File: config.mk
export PLATFORM = ihp-sg13g2
export DESIGN_NAME = inv_mix_columns_seq
export DESIGN_NICKNAME = d
export VERILOG_FILES = /design/src/rtl/aes_pkg.sv /design/src/rtl/gf_mul_const.sv /design/src/rtl/inv_mix_columns_seq.sv
export SDC_FILE = /design/constraint.sdc
export NUM_CORES = 1
export LEC_CHECK = 0
export ABC_AREA = 0
export BUFFER_PORTS_ARGS = -buffer_cell sg13g2_buf_1
export CAP_MARGIN = 20
export CORE_MARGIN = 24
export CORE_UTILIZATION = 46
export CTS_BUF_LIST = sg13g2_buf_16
export DETAILED_ROUTE_END_ITERATION = 6
export PLACE_DENSITY_LB_ADDON = 0.25
export SYNTH_ARGS = -nofsm -noshare
export SYNTH_HDL_FRONTEND = slang
export SYNTH_SLANG_ARGS = --single-unit
File: constraint.sdc
create_clock -name clk -period 4.2 [get_ports clk]
set_clock_uncertainty 0.05 [all_clocks]
set_input_delay 1.05 -clock clk [delete_from_list [all_inputs] [get_ports clk]]
set_output_delay 1.05 -clock clk [all_outputs]
set_load 0.02 [all_outputs]
File: src/rtl/aes_pkg.sv
`default_nettype none
// aes_pkg: shared GF(2^8) constants, state/FSM types and xtime helper for the (Inv)MixColumns engine.
// Rev 1.0
package aes_pkg;

  localparam logic [7:0] AES_POLY  = 8'h1B;

  localparam logic [7:0] INV_COEF0 = 8'h0E;
  localparam logic [7:0] INV_COEF1 = 8'h0B;
  localparam logic [7:0] INV_COEF2 = 8'h0D;
  localparam logic [7:0] INV_COEF3 = 8'h09;

  localparam logic [7:0] FWD_COEF0 = 8'h02;
  localparam logic [7:0] FWD_COEF1 = 8'h03;
  localparam logic [7:0] FWD_COEF2 = 8'h01;
  localparam logic [7:0] FWD_COEF3 = 8'h01;

  typedef logic [127:0] aes_state_t;

  typedef enum logic [1:0] {
    IDLE = 2'd0,
    BUSY = 2'd1,
    DONE = 2'd2
  } state_t;

  function automatic logic [7:0] xtime(input logic [7:0] b);
    return {b[6:0], 1'b0} ^ (b[7] ? AES_POLY : 8'h00);
  endfunction

  // k is the circulant offset (input byte index minus output row, mod 4)
  function automatic logic [7:0] coef_sel(input int k, input logic fwd);
    logic [7:0] c;
    c = 8'h00;
    case (k)
      0: c = fwd ? FWD_COEF0 : INV_COEF0;
      1: c = fwd ? FWD_COEF1 : INV_COEF1;
      2: c = fwd ? FWD_COEF2 : INV_COEF2;
      3: c = fwd ? FWD_COEF3 : INV_COEF3;
      default: c = 8'h00;
    endcase
    return c;
  endfunction

endpackage
`default_nettype wire

File: src/rtl/gf_mul_const.sv
`default_nettype none
// gf_mul_const: combinational byte x coefficient multiply over GF(2^8) for {01,02,03,09,0B,0D,0E}.
// Rev 1.0
module gf_mul_const
  import aes_pkg::*;
(
  input  logic [7:0] b,
  input  logic [7:0] coef,
  output logic [7:0] p
);

  logic [7:0] x2, x4, x8;

  assign x2 = xtime(b);
  assign x4 = xtime(x2);
  assign x8 = xtime(x4);

  always_comb begin
    p = 8'h00;
    case (coef)
      8'h01:   p = b;
      8'h02:   p = x2;
      8'h03:   p = x2 ^ b;
      8'h09:   p = x8 ^ b;
      8'h0B:   p = x8 ^ x2 ^ b;
      8'h0D:   p = x8 ^ x4 ^ b;
      8'h0E:   p = x8 ^ x4 ^ x2;
      default: p = 8'h00;
    endcase
  end

endmodule
`default_nettype wire

File: src/rtl/inv_mix_columns_seq.sv
`default_nettype none
// inv_mix_columns_seq: iterative AES InvMixColumns, one column per cycle, valid/ready in and out.
// Define INV_MIX_FORWARD_EN to add a mode port selecting forward MixColumns. Rev 1.0
module inv_mix_columns_seq
  import aes_pkg::*;
(
  input  logic         clk,
  input  logic         rst_n,
  input  logic         in_valid,
  output logic         in_ready,
  input  logic [127:0] in_data,
`ifdef INV_MIX_FORWARD_EN
  input  logic         mode,
`endif
  output logic         out_valid,
  input  logic         out_ready,
  output logic [127:0] out_data
);

  state_t     state, state_nxt;
  logic [1:0] col_cnt;
  aes_state_t work;
  logic       fwd;
  logic [31:0] col_in, col_out;
  logic [7:0] prod [4][4];

`ifdef INV_MIX_FORWARD_EN
  logic mode_q;
  always_ff @(posedge clk or negedge rst_n) begin
    if (!rst_n)                   mode_q <= 1'b0;
    else if (in_valid && in_ready) mode_q <= mode;
  end
  assign fwd = mode_q;
`else
  assign fwd = 1'b0;
`endif

  always_comb begin
    col_in = 32'h0;
    case (col_cnt)
      2'd0: col_in = work[127:96];
      2'd1: col_in = work[95:64];
      2'd2: col_in = work[63:32];
      2'd3: col_in = work[31:0];
      default: col_in = 32'h0;
    endcase
  end

  // Circulant matrix: output row r takes input byte j with coefficient index (j - r) mod 4
  for (genvar r = 0; r < 4; r++) begin : g_row
    for (genvar j = 0; j < 4; j++) begin : g_term
      gf_mul_const u_mul (
        .b    (col_in[31-8*j -: 8]),
        .coef (coef_sel((j - r + 4) % 4, fwd)),
        .p    (prod[r][j])
      );
    end
    assign col_out[31-8*r -: 8] = prod[r][0] ^ prod[r][1] ^ prod[r][2] ^ prod[r][3];
  end

  always_comb begin
    state_nxt = state;
    case (state)
      IDLE:    if (in_valid)                 state_nxt = BUSY;
      BUSY:    if (col_cnt == 2'd3)          state_nxt = DONE;
      DONE:    if (out_ready)                state_nxt = IDLE;
      default:                               state_nxt = IDLE;
    endcase
  end

  always_ff @(posedge clk or negedge rst_n) begin
    if (!rst_n) begin
      state   <= IDLE;
      col_cnt <= 2'd0;
      work    <= '0;
    end else begin
      state <= state_nxt;
      if (state == IDLE && in_valid) begin
        work    <= in_data;
        col_cnt <= 2'd0;
      end else if (state == BUSY) begin
        case (col_cnt)
          2'd0: work[127:96] <= col_out;
          2'd1: work[95:64]  <= col_out;
          2'd2: work[63:32]  <= col_out;
          2'd3: work[31:0]   <= col_out;
          default: ;
        endcase
        col_cnt <= col_cnt + 2'd1;
      end
    end
  end

  assign in_ready  = (state == IDLE);
  assign out_valid = (state == DONE);
  assign out_data  = work;

endmodule
`default_nettype wire

== Yosys cells after proc, flatten, opt, wreduce, memory -nomap -nowiden ==
Index checks and enable logic that the tools add are counted.
Storage, ports and cells
  bits in latches: 0
  bits in registers: 132
  bits in read-only memories: 0
  output and inout bits: 130
  memories kept: 0
  input port bits: 132
  RAM bits: 0
Cells by class
  add/subtract/negate cells: 1
  reduce and logical (&&, ||, !) cells: 13
  $lt $le $gt $ge: 0
  multiply operators: 0
  divide/modulo/power cells: 0
  mux-type cells: 25
  shifts and indexed selects: 0
  bitwise logic cells: 48
  equal/unequal tests: 8
Operator list (number)
  $xor 8x8->8: 46
  $mux 128: 2
  $mux 32: 4
  $pmux 32 s4: 1
  $mux 5: 12
  $xor 8x5->8: 2
  $mux 2: 5
  $reduce_bool 2->1: 5
  $reduce_and 2->1: 4
  $eq 2x2->1 const B: 3
  $pmux 2 s3: 1
  $eq 2x1->1 const B: 2
  $logic_not 2->1: 2
  $ne 2x2->1 const B: 2
  $reduce_and 3->1: 1
  $add 2x1->2 const B: 1
  $ne 2x1->1 const B: 1
  $logic_and 1x1->1: 1

== Logic depth before layout (Yosys ltp) ==
  word-level depth: 16
  mapped depth: 11
  depth with buffers taken out: 7

== Cells and area by module ==
A second synthesis with hierarchy kept.
Unflattened totals
  cell total of the unflattened synthesis: 3015
  area total of the unflattened synthesis: 40033.4 um2
Modules (own cells, without submodules)
  gf_mul_const: area each 1697.9 um2, cells each 151, instances 16
  inv_mix_columns_seq: area each 12866.4 um2, cells each 599, instances 1

== Worst setup path before layout ==
No wires, ideal clock.
  kind: input port to flip-flop
  from: in in_valid
  to: reg work[19] (netlist: out_data[19])
  setup slack: 2.255 ns
  data required time: 4.020 ns
  cell stages on the path: 7
  data arrival time: 1.765 ns
  cell sequence: nand2b_1 -> a21o_1 -> buf_1 -> nand2b_1 -> buf_1 -> buf_1 -> o21ai_1
Between the ends
  word-level cells in the longest chain between the ends: 3
Ends and longest elaborated chain
  start: declaration: line inv_mix_columns_seq.sv:9  | input logic in_valid,
  $logic_and 1x1->1 *: line inv_mix_columns_seq.sv:78  | if (state == IDLE && in_valid) begin
  $reduce_bool 2->1 (no source line)
  $reduce_and 2->1 (no source line)
  end signal: assignment: line inv_mix_columns_seq.sv:79  | work <= in_data;
  end signal: assignment: line inv_mix_columns_seq.sv:86  | 2'd3: work[31:0] <= col_out;
  end: declaration: line inv_mix_columns_seq.sv:22  | aes_state_t work;
Mark *: on every way between the ends. The rest lies on a longest branch, timed or not.
A chain may end at the register's enable or synchronous reset.

== Worst setup path after layout ==
  from: reg col_cnt[0]
  to: reg work[80] (netlist: out_data[80])
Between the ends
  word-level cells in the longest chain between the ends: 14
Ends and longest elaborated chain
  start: declaration: line inv_mix_columns_seq.sv:21  | logic [1:0] col_cnt;
  start signal: assignment: line inv_mix_columns_seq.sv:89  | col_cnt <= col_cnt + 2'd1;
  $eq 2x2->1 (tied with other cells): line inv_mix_columns_seq.sv:40  | case (col_cnt)
  $pmux 32 s4: line inv_mix_columns_seq.sv:40
  $xor 8x8->8 (2 in series): line aes_pkg.sv:27  | return {b[6:0], 1'b0} ^ (b[7] ? AES_POLY : 8'h00);
  $mux 5: line aes_pkg.sv:27
  $xor 8x8->8: line aes_pkg.sv:27
  $xor 8x8->8 (2 in series)
  $xor 8x8->8 (3 in series): line inv_mix_columns_seq.sv:58  | assign col_out[31-8*r -: 8] = prod[r][0] ^ prod[r][1] ^ prod[r][2] ^ prod[r][3];
  $mux 32: line inv_mix_columns_seq.sv:82  | case (col_cnt)
  $mux 128: line inv_mix_columns_seq.sv:81  | end else if (state == BUSY) begin
  $mux 128: line inv_mix_columns_seq.sv:78
  end signal: assignment: line inv_mix_columns_seq.sv:79
  end signal: assignment: line inv_mix_columns_seq.sv:84  | 2'd1: work[95:64] <= col_out;
Several ways; a longest one is shown, not always the timed one. The select of a mux whose other input is x is not followed.

==> results.sh <==
export IMPL_status="finished with violations"
export IMPL_violations="fanout limit"
export IMPL_cts_setup_buffers=0
export IMPL_synth_comb_area_leader="XOR/XNOR gates"
export IMPL_gr_total_overflow=0
export IMPL_finalCriticalPeriod_ns=2.763
export IMPL_synth_cells=830
export IMPL_crit_chain="buf_1, buf_1, mux4_1, xnor2_1, xnor2_1, xnor2_1, xnor2_1, a21oi_1, o21ai_1"
export IMPL_port_buffers=261
export IMPL_taps=0
export IMPL_hpwl_mm=34.89
export IMPL_die_width_um=228.3
export IMPL_cts_resized_gates=0
export IMPL_drtIter0Drc=338
export IMPL_numCtsBuffers=49
export IMPL_wire_per_inst_um=36.15
export IMPL_slew_limit_headroom_pct=85.32
export IMPL_ant_nets=0
export IMPL_diodes=0
export IMPL_placed_area_sq_um=16870
export IMPL_period_share_pct=65.78
export IMPL_syn_to_final_growth_pct=27.84
export IMPL_grt_antenna_before_repair=0
export IMPL_seq_area_frac_synth_pct=43.26
export IMPL_nFillCells=1712
export IMPL_cpMaxStageDelayCell="mux4_1"
export IMPL_path_delay_family="XOR/XNOR gates"
export IMPL_wl_metal3_mm=18.78
export IMPL_dr_pass1_iters=4
export IMPL_cp_num_buf_inv=2
export IMPL_cts_tree="built"
export IMPL_setup_viol_count_final=0
export IMPL_pin_count=262
export IMPL_synth_compound_area_share_pct=17.19
export IMPL_reg2reg_depth=9
export IMPL_critPathMaxFanout=8
export IMPL_drv_fanout=1
export IMPL_yosysWarningCount=1
export IMPL_synth_xor_area_share_pct=20.00
export IMPL_crit_path_frequent_cell="xnor2_1"
export IMPL_core_region_area_sq_um=31980
export IMPL_synthTopCellsByArea="dfrbpq_1 43%, xnor2_1 17%, mux4_1 8.2%"
export IMPL_hold_buffers=0
export IMPL_yosysUniqueCellTypes=23
export IMPL_grt_max_degree=17
export IMPL_layout_drive_gt1_share_pct=4.456
export IMPL_rsz0062_at_grt="false"
export IMPL_yosysTopAreaCellShare_pct=43.26
export IMPL_cts_sinks=132
export IMPL_whs_path_depth=2
export IMPL_grt_pass1_vias=7799
export IMPL_yosys_area_share_simple_pct=5.644
export IMPL_hold_viol=0
export IMPL_wl_metal4_mm=1.202
export IMPL_required_ns=4.29
export IMPL_h_tree_depth=5
export IMPL_finalMaxSlewViolations=0
export IMPL_path_clk_slew_ns=0.02
export IMPL_track_usage_pct=10.63
export IMPL_clockRootBuffer="buf_16"
export IMPL_max_stage_delay_ns=0.41
export IMPL_route_detailed_drc=0
export IMPL_wirelength_mm=42.19
export IMPL_fmax_ghz=0.3620
export IMPL_tns_ns=0
export IMPL_crit_type="register to register"
export IMPL_synth_area_mux_share_pct=8.763
export IMPL_ys_seq_elements=132
export IMPL_clockBufferDepth=3
export IMPL_worstSetupStartpointType="register"
export IMPL_fin_area_sq_um=19110
export IMPL_start_util_pct=46.76
export IMPL_worstSkewPairLatency_ns=0.30
export IMPL_num_vias=7441
export IMPL_syn_num_nets=962
export IMPL_dieArea_sq_um=52120
export IMPL_crit_cells=9
export IMPL_rows=47
export IMPL_synth_area_per_cell_sq_um=18.02
export IMPL_syn_area_sq_um=14950
export IMPL_crit_path_end_kind="register"
export IMPL_max_slew_worst_pin_slew_ns=0.3680
export IMPL_vias_per_cell=6.376
export IMPL_worstPathArrival_ns=2.85
export IMPL_maxCapViolCount=0
export IMPL_grt_pass1_wl_mm=61.40
export IMPL_utilization_pct=59.77
export IMPL_gp_congestion=0.5897
export IMPL_post_synth_top_area_cell="dfrbpq_1"
export IMPL_fp_dieH_um=228.3
export IMPL_hp_class="register to register"
export IMPL_final_nets=1297
export IMPL_wl_metal2_mm=22.21
[placed cells by master (no fill, tap or decap)]
master | netlist | final
nand3b_1 | 1 | 1
xnor2_1 | 176 | 176
nor2_1 | 3 | 3
a21oi_1 | 42 | 42
buf_2 | 10 | 3
a21o_1 | 2 | 2
mux4_1 | 32 | 32
inv_1 | 14 | 18
nand3_1 | 6 | 6
mux2_1 | 5 | 5
o21ai_1 | 120 | 120
buf_1 | 58 | 356
buf_16 | 2 | 49
nand2_1 | 49 | 49
nor2b_1 | 3 | 3
nor3_1 | 4 | 4
nand2b_1 | 6 | 6
dfrbpq_1 | 132 | 132
a22oi_1 | 99 | 99
and2_1 | 31 | 31
xor2_1 | 30 | 30
[tightest hold or removal path, stage by stage, from the launching register on]
cell	delay, ns
dfrbpq_1	0.18
nand2_1	0.04
o21ai_1	0.04
[metrics by stage]
| step | worst slack (ns) | cells | hold WS, ns |
|---|---|---|---|
| 4_1_cts | 1.421 | 1167 | 0.2487 |
| 5_1_grt | 1.221 | 1167 | 0.2642 |
| 3_3_place_gp | 1.527 | 1114 | 0.2317 |
| 6_report | 1.437 | 1167 | 0.2483 |
| 2_1_floorplan | 2.255 | 830 | 0.2811 |
| 3_5_place_dp | 1.487 | 1114 | 0.2412 |
[cells in the mapped netlist]
cell type / number
nand3_1: 6
o21ai_1: 120
a21o_1: 2
buf_8: 2
inv_1: 14
buf_2: 10
dfrbpq_1: 132
nand2b_1: 6
a21oi_1: 42
buf_16: 2
xnor2_1: 176
mux2_1: 5
buf_4: 3
nor2_1: 3
mux4_1: 32
a22oi_1: 99
buf_1: 58
xor2_1: 30
nor3_1: 4
nand2_1: 49
nor2b_1: 3
and2_1: 31
nand3b_1: 1
[cells by family (layout without fill, tap and decap cells)]
family / after synthesis / count (layout)
DFF: 132 / 132
muxes: 37 / 37
AOI/OAI and AO/OA: 263 / 263
xor gates and xnor gates: 206 / 206
and+or+nand+nor: 103 / 103
buffers and inverters: 89 / 426
[area by class of cell]
type / instances / area (sq um) / area share [%]
timing repair buffer: 359 / 2611 / 13.66
clock inverter: 4 / 21.77 / 0.1139
sequential: 132 / 6467 / 33.83
multi-input combinational: 609 / 7717 / 40.37
inverter: 14 / 76.20 / 0.3987
clock buffer: 49 / 2223 / 11.63
[flip-flops by register name, indices dropped and copies added, names as in the netlist]
register  cells
col_cnt       2
out_data    128
state         2
[path summary, 6_finish.rpt]
| check | start | end | slack [ns] |
|---|---|---|---|
| min | out_data[10] | out_data[10] | 0.25 |
| min reg2reg | out_data[10] | out_data[10] | 0.25 |
| min in group asynchronous | rst_n | out_data[83] | 1.08 |
| max reg2reg | col_cnt[0] | out_data[80] | 1.44 |
| max | col_cnt[0] | out_data[80] | 1.44 |
| max in group asynchronous | rst_n | out_data[28] | 2.17 |
[routing by layer]
metal | share of wire, % | vias to the layer above | track usage (%)
Metal1 | - | 3738 | -
Metal2 | 53 | 3513 | 26.33
Metal3 | 45 | 190 | 16.98
Metal4 | 2.8 | 0 | 0.1864
Metal5 | 0 | - | 0
Power is left out: the tool's default activity adds up to more than one toggle a clock period on the data nets, which glitch-free logic cannot reach.
